<file path="src/rtl/deser_ab_ctrl_if.sv">
// Control/data bundle between the A/B alignment sequencer and its channel:
// run request, PLL status, demuxed streams, and the sequencer's status outputs.
interface deser_ab_ctrl_if;
    logic       start;
    logic       pll_lock;
    logic [1:0] dinA;
    logic [1:0] dinB;
    logic       demux_en;
    logic       bitslip;
    logic       locked;
    logic       fail;
    logic [2:0] slip_count;
    logic [2:0] state_dbg;

    modport master (
        output start, pll_lock, dinA, dinB,
        input  demux_en, bitslip, locked, fail, slip_count, state_dbg
    );

    modport slave (
        input  start, pll_lock, dinA, dinB,
        output demux_en, bitslip, locked, fail, slip_count, state_dbg
    );
endinterface

</file>
<file path="src/rtl/deser_ab_ctrl.sv">
// A/B demux word-alignment sequencer: settles, checks the training word, bitslips until aligned.
// Optional macro DESER_AB_CTRL_RETRY_EN: FAIL auto-retries after RETRY_CYC cycles instead of being sticky.
module deser_ab_ctrl #(
    parameter int         SETTLE_CYC = 8,
    parameter int         MATCH_LEN  = 16,
    parameter int         MAX_SLIP   = 3,
    parameter logic [1:0] TRAIN_A    = 2'b10,
    parameter logic [1:0] TRAIN_B    = 2'b01,
    parameter int         RETRY_CYC  = 32
) (
    input  logic           clk80,
    input  logic           reset,
    deser_ab_ctrl_if.slave bus
);
    typedef enum logic [2:0] {
        WAIT   = 3'd0,
        SETTLE = 3'd1,
        CHECK  = 3'd2,
        SLIP   = 3'd3,
        LOCKED = 3'd4,
        FAIL   = 3'd5
    } state_t;

    // One shared down/up counter serves settle, match and retry timing.
    localparam int CNT_MAX_SM = (SETTLE_CYC > MATCH_LEN) ? SETTLE_CYC : MATCH_LEN;
    localparam int CNT_MAX    = (CNT_MAX_SM > RETRY_CYC) ? CNT_MAX_SM : RETRY_CYC;
    localparam int CNT_W      = $clog2(CNT_MAX + 1);

    localparam logic [CNT_W-1:0] SETTLE_LOAD = CNT_W'(SETTLE_CYC - 1);
    localparam logic [CNT_W-1:0] MATCH_LAST  = CNT_W'(MATCH_LEN - 1);
    localparam logic [2:0]       SLIP_LIMIT  = 3'(MAX_SLIP);
`ifdef DESER_AB_CTRL_RETRY_EN
    localparam logic [CNT_W-1:0] RETRY_LOAD  = CNT_W'(RETRY_CYC - 1);
`endif

    state_t           r_state;
    logic [CNT_W-1:0] r_cnt;
    logic [2:0]       r_slip_count;
    logic             r_demux_en;
    logic             r_bitslip;
    logic             r_locked;
    logic             r_fail;

    state_t           w_state_next;
    logic [CNT_W-1:0] w_cnt_next;
    logic [2:0]       w_slip_next;
    logic             w_match;
    logic             w_run;

    assign w_match = (bus.dinA == TRAIN_A) && (bus.dinB == TRAIN_B);
    assign w_run   = bus.start && bus.pll_lock;

    always_comb begin
        w_state_next = r_state;
        w_cnt_next   = r_cnt;
        w_slip_next  = r_slip_count;
        if (!w_run) begin
            w_state_next = WAIT;
        end else begin
            case (r_state)
                WAIT: begin
                    w_state_next = SETTLE;
                    w_cnt_next   = SETTLE_LOAD;
                    w_slip_next  = '0;
                end
                SETTLE: begin
                    if (r_cnt == '0) begin
                        w_state_next = CHECK;
                        w_cnt_next   = '0;
                    end else begin
                        w_cnt_next = r_cnt - 1'b1;
                    end
                end
                CHECK: begin
                    if (w_match) begin
                        if (r_cnt == MATCH_LAST) begin
                            w_state_next = LOCKED;
                        end else begin
                            w_cnt_next = r_cnt + 1'b1;
                        end
                    end else if (r_slip_count < SLIP_LIMIT) begin
                        w_state_next = SLIP;
                        w_slip_next  = r_slip_count + 1'b1;
                    end else begin
                        w_state_next = FAIL;
`ifdef DESER_AB_CTRL_RETRY_EN
                        w_cnt_next   = RETRY_LOAD;
`endif
                    end
                end
                SLIP: begin
                    w_state_next = SETTLE;
                    w_cnt_next   = SETTLE_LOAD;
                end
                LOCKED: begin
                    w_state_next = LOCKED;
                end
                FAIL: begin
`ifdef DESER_AB_CTRL_RETRY_EN
                    if (r_cnt == '0) begin
                        w_state_next = SETTLE;
                        w_cnt_next   = SETTLE_LOAD;
                        w_slip_next  = '0;
                    end else begin
                        w_cnt_next = r_cnt - 1'b1;
                    end
`else
                    w_state_next = FAIL;
`endif
                end
                default: begin
                    w_state_next = WAIT;
                end
            endcase
        end
    end

    // Outputs are decoded from the next state so they change on the same edge as the state.
    always_ff @(posedge clk80 or posedge reset) begin
        if (reset) begin
            r_state      <= WAIT;
            r_cnt        <= '0;
            r_slip_count <= '0;
            r_demux_en   <= 1'b0;
            r_bitslip    <= 1'b0;
            r_locked     <= 1'b0;
            r_fail       <= 1'b0;
        end else begin
            r_state      <= w_state_next;
            r_cnt        <= w_cnt_next;
            r_slip_count <= w_slip_next;
            r_demux_en   <= (w_state_next == SETTLE) || (w_state_next == CHECK) ||
                            (w_state_next == SLIP)   || (w_state_next == LOCKED);
            r_bitslip    <= (w_state_next == SLIP);
            r_locked     <= (w_state_next == LOCKED);
            r_fail       <= (w_state_next == FAIL);
        end
    end

    assign bus.demux_en   = r_demux_en;
    assign bus.bitslip    = r_bitslip;
    assign bus.locked     = r_locked;
    assign bus.fail       = r_fail;
    assign bus.slip_count = r_slip_count;
    assign bus.state_dbg  = r_state;
endmodule

</file>
<file path="src/flat_wrapper.sv">
// flat-port wrapper written by rule: the top's interface ports become plain ports
module deser_ab_ctrl_flat 
#(
    parameter int         SETTLE_CYC = 8,
    parameter int         MATCH_LEN  = 16,
    parameter int         MAX_SLIP   = 3,
    parameter logic [1:0] TRAIN_A    = 2'b10,
    parameter logic [1:0] TRAIN_B    = 2'b01,
    parameter int         RETRY_CYC  = 32
)
  (clk80, reset, bus_start, bus_pll_lock, bus_dinA, bus_dinB, bus_demux_en, bus_bitslip, bus_locked, bus_fail, bus_slip_count, bus_state_dbg);
  deser_ab_ctrl_if bus_i ();
  input  logic clk80;
  input  logic reset;
  input wire logic [$bits(bus_i.start)-1:0] bus_start;
  input wire logic [$bits(bus_i.pll_lock)-1:0] bus_pll_lock;
  input wire logic [$bits(bus_i.dinA)-1:0] bus_dinA;
  input wire logic [$bits(bus_i.dinB)-1:0] bus_dinB;
  output wire logic [$bits(bus_i.demux_en)-1:0] bus_demux_en;
  output wire logic [$bits(bus_i.bitslip)-1:0] bus_bitslip;
  output wire logic [$bits(bus_i.locked)-1:0] bus_locked;
  output wire logic [$bits(bus_i.fail)-1:0] bus_fail;
  output wire logic [$bits(bus_i.slip_count)-1:0] bus_slip_count;
  output wire logic [$bits(bus_i.state_dbg)-1:0] bus_state_dbg;
  assign bus_i.start = bus_start;
  assign bus_i.pll_lock = bus_pll_lock;
  assign bus_i.dinA = bus_dinA;
  assign bus_i.dinB = bus_dinB;
  assign bus_demux_en = bus_i.demux_en;
  assign bus_bitslip = bus_i.bitslip;
  assign bus_locked = bus_i.locked;
  assign bus_fail = bus_i.fail;
  assign bus_slip_count = bus_i.slip_count;
  assign bus_state_dbg = bus_i.state_dbg;
  deser_ab_ctrl #(.SETTLE_CYC(SETTLE_CYC), .MATCH_LEN(MATCH_LEN), .MAX_SLIP(MAX_SLIP), .TRAIN_A(TRAIN_A), .TRAIN_B(TRAIN_B), .RETRY_CYC(RETRY_CYC)) u_core (.clk80(clk80), .reset(reset), .bus(bus_i));
endmodule
</file>
<file path="config.mk">
export PLATFORM = ihp-sg13g2
export DESIGN_NAME = deser_ab_ctrl_flat
export DESIGN_NICKNAME = d
export VERILOG_FILES = /design/src/rtl/deser_ab_ctrl_if.sv /design/src/rtl/deser_ab_ctrl.sv /design/src/flat_wrapper.sv
export SDC_FILE = /design/constraint.sdc
export NUM_CORES = 1
export LEC_CHECK = 0
export BUFFER_PORTS_ARGS = -buffer_cell sg13g2_buf_2
export CORE_MARGIN = 20
export CORE_UTILIZATION = 49
export CTS_CLUSTER_SIZE = 4
export DETAILED_ROUTE_END_ITERATION = 7
export PLACE_DENSITY = 0.73
export SKIP_LAST_GASP = 1
export SYNTH_ARGS = -nofsm -noshare
export SYNTH_HDL_FRONTEND = slang
export SYNTH_SLANG_ARGS = --single-unit
export TNS_END_PERCENT = 30
</file>
<file path="constraint.sdc">
create_clock -name clk80 -period 2.15 [get_ports clk80]
set_clock_uncertainty 0.05 [all_clocks]
set_input_delay 0.215 -clock clk80 [delete_from_list [all_inputs] [get_ports clk80]]
set_output_delay 0.215 -clock clk80 [all_outputs]
set_load 0.005 [all_outputs]
</file>
* Word level (Yosys, flattened, before mapping) *
Index checks and enable logic that the tools add are counted.

word-level totals
  logic and storage cells = 53
  register bits after elaboration = 16
  bits of input ports = 8
  output and inout bits = 10

operators by class
  equal/unequal tests = 17
  reductions and logical operators = 12
  $lt $le $gt $ge = 1
  muxes and demuxes = 13
  $add $sub $neg = 3

operators with widths
  operator                                                    count
  two-way mux 3 bit                                           7
  two-way mux 6 bit                                           3
  one-hot mux 6 bit (3 select lines)                          1
  one-hot mux 3 bit (5 select lines)                          1
  equality test 3 x 2 -> 1 bit, second input constant         4
  equality test 3 bit, second input constant                  4
  AND reduction 4 bit                                         2
  adder 6 x 1 -> 6 bit, second input constant                 1
  equality test 3 x 1 -> 1 bit, second input constant         2
  equality test 6 x 4 -> 1 bit, second input constant         1
  logical NOT 6 bit                                           1
  one-hot mux 3 bit (2 select lines)                          1
  subtractor 6 x 1 -> 6 bit, second input constant            1
  != test 2 x 1 -> 1 bit, second input constant               2
  != test 2 bit, second input constant                        2
  adder 3 x 1 -> 3 bit, second input constant                 1
  logical NOT 3 bit                                           1
  logical OR 1 bit                                            3
  less-than comparator 3 x 2 -> 1 bit, second input constant  1
  nonzero test 3 bit                                          1
  equality test 2 x 1 -> 1 bit, second input constant         1
  equality test 2 bit, second input constant                  1
  logical AND 1 bit                                           2
  nonzero test 2 bit                                          1
  OR reduction 2 bit                                          1

* Logic depth before layout (Yosys ltp) *
Gate-level depths: netlist of the first run.

  depth after elaboration = 9
  mapped depth = 6
  depth with buffers taken out = 5

* Least setup slack after synthesis of the first run *
Ideal clock, no wire load.

  path type = reg-to-reg
  from = reg u_core.r_cnt[3]
  to = reg u_core.r_cnt[3]
  setup time = 117 ps
  arrival = 833 ps
  period minus slack after synthesis = 1,000 ps
  stages on the path, launching flop included = 7
  buffers on the path = 1
  required time = 1,983 ps
  path slack = 1,150 ps
  path through = dfrbpq_1 and4_2 nand3_1 and3_1 buf_4 o21ai_1 a21o_1

on the way
  word-level cells in the longest chain between the ends = 4
  elaborated cells on any way between the ends = 10
  classes of those cells = add/sub (2); eq/ne (2); mux (4); reduce/logical (2)

RTL lines
  element                             line                  source
  start, declared                     deser_ab_ctrl.sv:37   logic [CNT_W-1:0] r_cnt;
  start signal, assigned              deser_ab_ctrl.sv:130  r_cnt <= w_cnt_next;
  adder 6 x 1 -> 6 bit                deser_ab_ctrl.sv:79   w_cnt_next = r_cnt + 1'b1;
  two-way mux 6 bit                   deser_ab_ctrl.sv:76   if (r_cnt == MATCH_LAST) begin
  two-way mux 6 bit                   deser_ab_ctrl.sv:75   if (w_match) begin
  one-hot mux 6 bit (3 select lines)  deser_ab_ctrl.sv:60   case (r_state)

Several ways; a longest one is shown, not always the timed one. The select of a mux whose other input is x is not followed.
A chain may end at the register's enable or synchronous reset.

* Worst setup path in the final report of the first run *
  from = reg u_core.r_state[0] (netlist: u_core.bus.state_dbg[0])
  to = reg u_core.r_cnt[4]

on the way
  word-level cells in the longest chain between the ends = 4
  elaborated cells on any way between the ends = 10
  classes of those cells = eq/ne (5); mux (1); reduce/logical (4)

RTL lines
  element                                                            line                  source
  start, declared                                                    deser_ab_ctrl.sv:36   state_t r_state;
  start signal, assigned                                             deser_ab_ctrl.sv:129  r_state <= w_state_next;
  equality test 3 x 2 -> 1 bit or logical NOT 3 bit (tied branches)  deser_ab_ctrl.sv:60
  OR reduction 2 bit (no line)                                       --
  nonzero test 3 bit (no line)                                       --
  AND reduction 4 bit (no line)                                      --

Several ways; a longest one is shown, not always the timed one.

==> out/qor.csv, run 1 <==
stage,metric,value,unit
critical_path,crit_chain,buf_1 > nor2b_2 > o21ai_1 > nand3_1 > a21oi_1 > a21o_1,
die,die_y,103,um
timing,relSlewSlack,87.1,%
timing,fmax,793,MHz
die,io_pins,18,
clock_network,clock-sinks,16,
critical_path,worstPathRequired,2.17,ns
logic_synthesis,syn_area,0.00191,sq mm
timing,tightest_slew,0.323,ns
final_layout,register_area,784,sq um
die,dieArea,0.0105,sq mm
job,maxCapViolations,0,
logic_synthesis,synth.top_cell.area_share,40.9,%
timing,final.setup.tns,0,ns
timing,grt_setup_unrepaired,no,
final_layout,finish.instance_area,0.00208,sq mm
critical_path,cp-start-kind,flip-flop,
logic_synthesis,synth_cell_type_count,29,
detailed_routing,vias,979,
critical_path,critPathMaxFanout,7,
clock_network,postCtsSetupRepairBufs,0,
grt,grt_pass1_vias,972,
grt,track_usage,5.09,%
timing,finalSetupViolations,0,
logic_synthesis,synthTopCellsByArea,"dfrbpq_1 (41%), a21oi_1 (6.6%), o21ai_1 (6.6%), nor2_1 (4.9%), nand2_1 (3.8%)",
logic_synthesis,synth_nets,138,
final_layout,final_common_cell,buf_2,
final_layout,diodes,0,
clock_network,clk_pin_slew,0.05,ns
detailed_routing,first_iter_violations,115,
critical_path,crit_family,simple AND/OR/NAND/NOR gates,
die,start_util,54.5,%
timing,finalHoldViolCount,0,
placement,gp_congestion,0.493,
grt,gr-total-overflow,0,
placement,io_buffers,17,
timing,slew_viol_final,0,
logic_synthesis,syn_inst,130,
grt,grt_max_degree,9,
timing,drv_fanout,0,
final_layout,nets,163,
logic_synthesis,yosysSeqAreaShare,40.9,%
die,fp-row-count,15,
final_layout,layout_common_cells,"buf_2 (22), dfrbpq_1 (16), o21ai_1 (14), a21oi_1 (14), nor2_1 (13)",
logic_synthesis,yosysTopAreaCell,dfrbpq_1,
critical_path,critPathMaxStageDelay,0.31,ns
logic_synthesis,synth_seq_cells,16,
power,peakVddDrop,4.42,mV
critical_path,critPathCaptureType,flip-flop,
detailed_routing,drtPass1Iterations,4,
critical_path,critPathSlowestCell,nand3_1,
final_layout,multi_input_area,0.00101,sq mm
placement,placed_cell_area,0.00203,sq mm
hold_path,hold_class,in -> async,
grt,grt_pass1_wl,5.87,mm
clock_network,cts_resized,0,
timing,layout_min_cycle_time,1.26,ns
detailed_routing,drc,0,
clock_network,postCtsHoldBufs,0,
critical_path,crit_buf_inv,1,
power,p_leak,96.6,nW
critical_path,cp_data_arrival_time,1.28,ns
final_layout,n_fill_cell,201,
detailed_routing,wl_per_cell,22.7,um
clock_network,insertion_delay,0.19,ns
die,core_area,0.00351,sq mm
final_layout,layout-drive-gt1-share,22.9,%
grt,antenna_found_initial,0,
die,die_w,103,um
status,status,completed,
final_layout,area.growth.synth_to_final,8.63,%
clock_network,htreeDepth,2,
clock_network,cts_tree,built,
critical_path,critical_path_class,reg -> reg,
detailed_routing,via_per_inst,6.40,
detailed_routing,final_antenna_net_count,0,
detailed_routing,wl,3.47,mm
power,power.density,309,mW/mm^2
timing,finalCritPeriodShare,58.7,%
logic_synthesis,yosys_warnings,1,
logic_synthesis,synth.avg_cell_area,14.7,sq um
clock_network,numCtsBuffers,5,
clock_network,clk_path_buf_depth,2,
die,taps,0,
placement,dp_hpwl,2.75,mm
clock_network,ctsRootBufferMaster,buf_2,
## path summary, 6_finish.rpt
check / cells after the start / slack, ns / startpoint / endpoint
setup / recovery: 6 / 0.89 / u_core.bus.state_dbg[0]$_DFF_PP0_ / u_core.r_cnt[4]$_DFFE_PP0P_
hold / removal: 2 / 0.20 / reset / u_core.bus.locked$_DFF_PP0_
min in group clk80: 3 / 0.20 / bus_start / u_core.bus.state_dbg[0]$_DFF_PP0_
max in group asynchronous: 3 / 1.57 / reset / u_core.r_cnt[0]$_DFFE_PP0P_
setup reg to reg: 6 / 0.89 / u_core.bus.state_dbg[0]$_DFF_PP0_ / u_core.r_cnt[4]$_DFFE_PP0P_
hold reg to reg: 2 / 0.28 / u_core.bus.slip_count[1]$_DFFE_PP0P_ / u_core.bus.slip_count[1]$_DFFE_PP0P_
## routing by layer
metal	global-route usage, %	routed length [um]	vias up
Metal5	0	0	-
Metal4	0	106	0
Metal3	7.76	1550	25
Metal2	13.3	1810	443
Metal1	-	-	511
## sequential cells by signal, summed over array words and instances, names as in the netlist
| signal | count |
|---|---|
| u_core.bus.bitslip | 1 |
| u_core.bus.demux_en | 1 |
| u_core.bus.fail | 1 |
| u_core.bus.locked | 1 |
| u_core.bus.slip_count | 3 |
| u_core.bus.state_dbg | 3 |
| u_core.r_cnt | 6 |
## where the power goes
group,switching (mW),internal (mW)
combinational,0.0588,0.0383
sequential,0.0145,0.423
clock,0.0623,0.0459
total,0.136,0.507
## synthesized netlist by cell type
cell type / instances
and2_1: 1
nor2_2: 2
and4_2: 1
a21oi_1: 14
nor2b_2: 1
nor2b_1: 4
nor3_2: 3
nor2_1: 13
nand4_1: 2
mux2_1: 1
inv_1: 7
nand2_1: 10
nor4_1: 1
and3_1: 2
buf_2: 2
nand2b_2: 4
nor4_2: 2
or3_1: 2
buf_8: 1
nand3b_1: 1
a21o_1: 4
dfrbpq_1: 16
buf_4: 3
o21ai_1: 14
a22oi_1: 1
nand2b_1: 2
nor3_1: 6
nand3_1: 7
or2_1: 3
## cells by family (layout without fill, tap and decap cells)
group	count (synthesis)	in the layout	share of synthesized area (%)
simple gates	67	67	35.2
mux	1	1	0.948
compound gates	33	33	16.5
buf+inv	13	36	6.45
flops	16	16	40.9
## final cells by class
cell class | instances | share of cell area [%]
multi-input combinational | 101 | 48.4
clock buffer | 5 | 2.18
timing repair buffer | 24 | 9.86
inverter | 7 | 1.83
sequential | 16 | 37.7
## through the flow
| step | power, mW | utilization, % | hold WS (ns) | instances | setup WS [ns] |
|---|---|---|---|---|---|
| finish | 0.643 | 59.2 | 0.197 | 153 | 0.889 |
| global route | 0.677 | 59.2 | 0.195 | 153 | 0.815 |
| CTS | 0.647 | 59.2 | 0.184 | 153 | 0.905 |
| detailed placement | 0.539 | 57.9 | 0.267 | 148 | 0.897 |
| global placement | 0.535 | 57.9 | 0.256 | 148 | 0.924 |
| floorplan | 0.532 | - | 0.239 | 130 | 1.15 |
Note: power is estimated with default switching activity, not from simulation.
==> run 2, diff against run 1 <==
--- a/config.mk
+++ b/config.mk
@@ -5,12 +5,13 @@
 export SDC_FILE = /design/constraint.sdc
 export NUM_CORES = 1
 export LEC_CHECK = 0
+export ABC_AREA = 1
 export BUFFER_PORTS_ARGS = -buffer_cell sg13g2_buf_2
-export CORE_MARGIN = 20
-export CORE_UTILIZATION = 49
+export CORE_AREA = 20 20 83 86
 export CTS_CLUSTER_SIZE = 4
 export DETAILED_ROUTE_END_ITERATION = 7
-export PLACE_DENSITY = 0.73
+export DIE_AREA = 0 0 103 106
+export PLACE_DENSITY = 0.68
 export SKIP_LAST_GASP = 1
 export SYNTH_ARGS = -nofsm -noshare
 export SYNTH_HDL_FRONTEND = slang
==> constraint.sdc (replaced) <==
create_clock -name clk80 -period 1.25 [get_ports clk80]
set_clock_uncertainty 0.05 [all_clocks]
set_input_delay 0.125 -clock clk80 [delete_from_list [all_inputs] [get_ports clk80]]
set_output_delay 0.125 -clock clk80 [all_outputs]
set_load 0.005 [all_outputs]
==> out/qor.csv, run 2 <==
stage,metric,value,unit
logic_synthesis,yosysTopAreaCell,dfrbpq_1,
logic_synthesis,synthTopCellsByCount,"nand2_1 (32), inv_1 (24), dfrbpq_1 (16), nor2_1 (14), o21ai_1 (13)",
logic_synthesis,syn_inst,134,
timing,finalHoldViolCount,0,
detailed_routing,wl,3.19,mm
placement,gp_congestion,0.504,
critical_path,reg2reg_slack,0.11,ns
clock_network,ctsRootBufferMaster,buf_2,
detailed_routing,drc,0,
critical_path,worstPathRequired,1.27,ns
clock_network,postCtsHoldBufs,0,
timing,tightest_slew,0.242,ns
timing,relSlewSlack,90.4,%
detailed_routing,first_iter_violations,41,
die,core_area,0.00377,sq mm
hold_path,hold_class,in -> reg,
grt,grt_pass1_wl,5.41,mm
final_layout,diodes,0,
final_layout,n_fill_cell,235,
grt,antenna_found_initial,0,
timing,fmax,881,MHz
final_layout,finish.instance_area,0.00197,sq mm
clock_network,clk_pin_slew,0.05,ns
grt,track_usage,4.65,%
die,io_pins,18,
clock_network,cts_resized,0,
placement,placed_cell_area,0.00192,sq mm
final_layout,regMostFlops,u_core.r_cnt,
logic_synthesis,synth.most_common_cell,nand2_1,
final_layout,final_common_cell,nand2_1,
logic_synthesis,ys.flop_type,dfrbpq_1,
timing,grt_setup_unrepaired,no,
timing,finalCritPeriodShare,90.8,%
detailed_routing,final_antenna_net_count,0,
final_layout,nets,172,
logic_synthesis,synth_nets,142,
logic_synthesis,syn_area,0.00172,sq mm
timing,layout_min_cycle_time,1.14,ns
logic_synthesis,synth_cell_type_count,18,
logic_synthesis,yosysSeqAreaShare,45.7,%
status,status,completed,
logic_synthesis,synth.avg_cell_area,12.8,sq um
final_layout,fin_util,52.1,%
placement,dp_hpwl,2.62,mm
critical_path,crit_chain,nor2_2 > nand3_1 > inv_1 > a21oi_2 > o21ai_1 > o21ai_1 > nand2_1 > nand2_1,
die,die_y,106,um
clock_network,clk_path_buf_depth,2,
critical_path,critPathCaptureType,flip-flop,
clock_network,clock-sinks,16,
logic_synthesis,synth.top_cell.area_share,45.7,%
final_layout,layout_common_cells,"nand2_1 (32), inv_1 (24), buf_2 (23)",
final_layout,area.growth.synth_to_final,14.5,%
final_layout,layout-drive-gt1-share,21.0,%
die,start_util,45.5,%
clock_network,numCtsBuffers,5,
die,fp-row-count,16,
logic_synthesis,synth_seq_cells,16,
detailed_routing,via_per_inst,5.62,
job,maxCapViolations,0,
critical_path,critical_path_class,reg -> reg,
detailed_routing,drtPass1Iterations,4,
critical_path,critPathMaxStageDelay,0.22,ns
logic_synthesis,synthTopCellsByArea,"dfrbpq_1 (46%), nand2_1 (14%), inv_1 (7.6%), o21ai_1 (6.9%), nor2_1 (5.9%)",
detailed_routing,vias,910,
power,peakVddDrop,4.69,mV
logic_synthesis,yosys_warnings,1,
timing,drv_fanout,0,
critical_path,cp-start-kind,flip-flop,
final_layout,largest_register_ffs,6,
die,taps,0,
clock_network,htreeDepth,2,
critical_path,critPathSlowestCell,dfrbpq_1,
grt,gr-total-overflow,0,
die,die_w,103,um
clock_network,insertion_delay,0.18,ns
grt,grt_max_degree,9,
power,power.density,512,mW/mm^2
die,dieArea,0.0109,sq mm
power,p_leak,118,nW
placement,io_buffers,17,
detailed_routing,wl_per_cell,19.7,um
critical_path,cp_data_arrival_time,1.15,ns
timing,slew_viol_final,0,
timing,finalSetupViolations,0,
clock_network,postCtsSetupRepairBufs,0,
timing,final.setup.tns,0,ns
grt,grt_pass1_vias,903,
clock_network,cts_tree,built,
critical_path,critPathMaxFanout,5,
==> run 2: power breakdown <==
part / total (mW) / switching, mW / internal, mW
logic: 0.0956 / 0.0588 / 0.0367
registers: 0.725 / 0.0142 / 0.711
clock network: 0.184 / 0.105 / 0.0789
==> run 2: worst max-delay path: cells and delay by family (launching register included) <==
family / cells / cell delay (ns)
and+or+nand+nor: 4 / 0.38
AOI/OAI and AO/OA: 3 / 0.25
DFF: 1 / 0.22
buffers and inverters: 1 / 0.12
==> run 2: metal layers <==
metal	up-vias	global-route usage [%]	wire length [um]	part of all wire (%)
Metal5	-	0	14	0.44
Metal4	2	0	127	4.0
Metal3	37	6.65	1260	40
Metal2	382	12.9	1780	56
Metal1	489	-	-	-
==> run 2: cell families after synthesis <==
group	share of synthesized area, %
and+or+nand+nor	32.8
DFF	45.7
buffers and inverters	8.67
AOI/OAI and AO/OA	12.9
==> run 2: path summary, 6_finish.rpt <==
check	start	to	depth (start not counted)
hold reg to reg	u_core.bus.slip_count[2]$_DFFE_PP0P_	u_core.bus.slip_count[2]$_DFFE_PP0P_	1
setup reg to reg	u_core.r_cnt[0]$_DFFE_PP0P_	u_core.r_cnt[2]$_DFFE_PP0P_	8
min in group asynchronous	reset	u_core.bus.fail$_DFF_PP0_	2
setup / recovery	u_core.r_cnt[0]$_DFFE_PP0P_	u_core.r_cnt[2]$_DFFE_PP0P_	8
max in group asynchronous	reset	u_core.r_cnt[4]$_DFFE_PP0P_	3
hold / removal	bus_pll_lock	u_core.bus.state_dbg[1]$_DFF_PP0_	3
==> run 2: stage by stage <==
step                hold WS (ns)  power, mW  worst slack, ns  instances
floorplan                  0.173      0.793            0.291        134
global placement           0.231      0.824            0.119        157
detailed placement         0.233      0.827            0.122        157
CTS                       0.0611       1.01            0.121        162
global route              0.0590       1.05          0.00531        162
finish                    0.0705       1.01            0.115        162
==> run 2: cell type report <==
type,count,area (sq um),area share [%]
clock buffer,5,45.4,2.31
inverter,26,149,7.57
multi-input combinational,92,787,40.1
timing repair buffer,23,200,10.2
sequential,16,784,39.9
==> run 3, diff against run 2 <==
--- a/config.mk
+++ b/config.mk
@@ -12,6 +12,7 @@
 export DETAILED_ROUTE_END_ITERATION = 7
 export DIE_AREA = 0 0 103 106
 export PLACE_DENSITY = 0.68
+export RECOVER_POWER = 100
 export SKIP_LAST_GASP = 1
 export SYNTH_ARGS = -nofsm -noshare
 export SYNTH_HDL_FRONTEND = slang
==> out/qor.csv, run 3 (synthesized netlist as in run 2, its figures left out) <==
stage,metric,value,unit
status,status,completed,
detailed_routing,vias,887,
die,die_w,103,um
clock_network,postCtsHoldBufs,0,
final_layout,area.growth.synth_to_final,13.0,%
power,power.density,517,mW/mm^2
placement,gp_congestion,0.504,
timing,tightest_slew,0.241,ns
final_layout,layout-drive-gt1-share,13.6,%
timing,fmax,878,MHz
die,fp-row-count,16,
power,finalPower,1.00,mW
detailed_routing,wl,3.18,mm
timing,drv_fanout,0,
hold_path,hold_class,in -> reg,
detailed_routing,drtPass1Iterations,4,
die,core_area,0.00377,sq mm
clock_network,numCtsBuffers,5,
grt,grt_pass1_wl,5.41,mm
timing,whs,0.0714,ns
grt,antenna_found_initial,0,
die,die_y,106,um
die,start_util,45.5,%
final_layout,layout_common_cells,"nand2_1 (32), inv_1 (24), buf_1 (16), dfrbpq_1 (16), nor2_1 (14)",
clock_network,clk_pin_slew,0.05,ns
clock_network,insertion_delay,0.18,ns
final_layout,fin_util,51.4,%
final_layout,multi_input_area,782,sq um
clock_network,htreeDepth,2,
grt,grt_max_degree,9,
detailed_routing,wl_per_cell,19.6,um
die,dieArea,0.0109,sq mm
final_layout,final_common_cell,nand2_1,
critical_path,critPathCaptureType,flip-flop,
critical_path,cp-start-kind,flip-flop,
critical_path,critPathMaxFanout,5,
detailed_routing,first_iter_violations,47,
critical_path,cp_data_arrival_time,1.15,ns
final_layout,finish.instance_area,0.00194,sq mm
timing,fin_ws,0.112,ns
power,p_leak,119,nW
placement,dp_hpwl,2.62,mm
final_layout,diodes,0,
job,maxCapViolations,0,
clock_network,clock-sinks,16,
die,io_pins,18,
timing,layout_min_cycle_time,1.14,ns
placement,dpl_worst_slack,0.122,ns
detailed_routing,via_per_inst,5.48,
timing,final.setup.tns,0,ns
timing,finalSetupViolations,0,
power,peakVddDrop,18.2,mV
clock_network,ctsRootBufferMaster,buf_2,
grt,gr-total-overflow,0,
die,taps,0,
final_layout,register_area,784,sq um
timing,relSlewSlack,90.4,%
detailed_routing,drc,0,
timing,slew_viol_final,0,
clock_network,postCtsSetupRepairBufs,0,
final_layout,n_fill_cell,236,
final_layout,stdcell_count,162,
critical_path,critical_path_class,reg -> reg,
timing,grt_setup_unrepaired,no,
placement,io_buffers,17,
timing,finalCritPeriodShare,91.1,%
critical_path,worstPathRequired,1.27,ns
clock_network,cts_resized,0,
grt,track_usage,4.65,%
grt,grt_pass1_vias,903,
timing,finalHoldViolCount,0,
placement,placed_cell_area,0.00192,sq mm
final_layout,regMostFlops,u_core.r_cnt,
detailed_routing,final_antenna_net_count,0,
final_layout,largest_register_ffs,6,
placement,dp_cells,157,
final_layout,nets,172,
clock_network,clk_path_buf_depth,2,
clock_network,cts_tree,built,
-- run 3: cell count changes in the layout (fill, tap and decap cells not counted) --
| cell | before | now |
|---|---|---|
| buf_1 | 5 | 16 |
| buf_2 | 23 | 12 |
| a21oi_1 | 7 | 8 |
| a21oi_2 | 2 | 1 |
-- run 3: worst paths after layout --
| path | cells after the start | from | endpoint | slack, ns |
|---|---|---|---|---|
| worst min register to register | 1 | u_core.bus.slip_count[2]$_DFFE_PP0P_ | u_core.bus.slip_count[2]$_DFFE_PP0P_ | 0.24 |
| worst max register to register | 8 | u_core.r_cnt[0]$_DFFE_PP0P_ | u_core.r_cnt[2]$_DFFE_PP0P_ | 0.11 |
| min in group asynchronous | 2 | reset | u_core.bus.fail$_DFF_PP0_ | 0.20 |
| worst max-delay path | 8 | u_core.r_cnt[0]$_DFFE_PP0P_ | u_core.r_cnt[2]$_DFFE_PP0P_ | 0.11 |
| max in group asynchronous | 3 | reset | u_core.bus.bitslip$_DFF_PP0_ | 0.68 |
| worst min-delay path | 3 | bus_pll_lock | u_core.bus.state_dbg[1]$_DFF_PP0_ | 0.07 |
-- run 3: routing by layer --
| layer | share of wire, % | routed length [um] | vias to the layer above | track usage (%) |
|---|---|---|---|---|
| Metal1 | - | - | 488 | - |
| Metal4 | 3.3 | 105 | 0 | 0 |
| Metal3 | 40 | 1280 | 20 | 6.65 |
| Metal2 | 56 | 1790 | 379 | 12.9 |
| Metal5 | 0 | 0 | - | 0 |
-- run 3: cell type report --
cell class	count	share of cell area, %
multi-input combinational	92	40.3
sequential	16	40.4
inverter	26	7.67
timing repair buffer	23	9.26
clock buffer	5	2.34
-- run 3: power breakdown --
group | switching [mW] | total (mW) | internal (mW)
registers | 0.0141 | 0.725 | 0.711
logic | 0.0588 | 0.0940 | 0.0352
clock network | 0.105 | 0.184 | 0.0789
-- run 3: worst max-delay path: stages (launching register included) --
cell	delay [ns]
dfrbpq_1	0.22
nor2_2	0.10
nand3_1	0.18
inv_1	0.13
a21oi_2	0.11
o21ai_1	0.06
o21ai_1	0.09
nand2_1	0.05
nand2_1	0.04
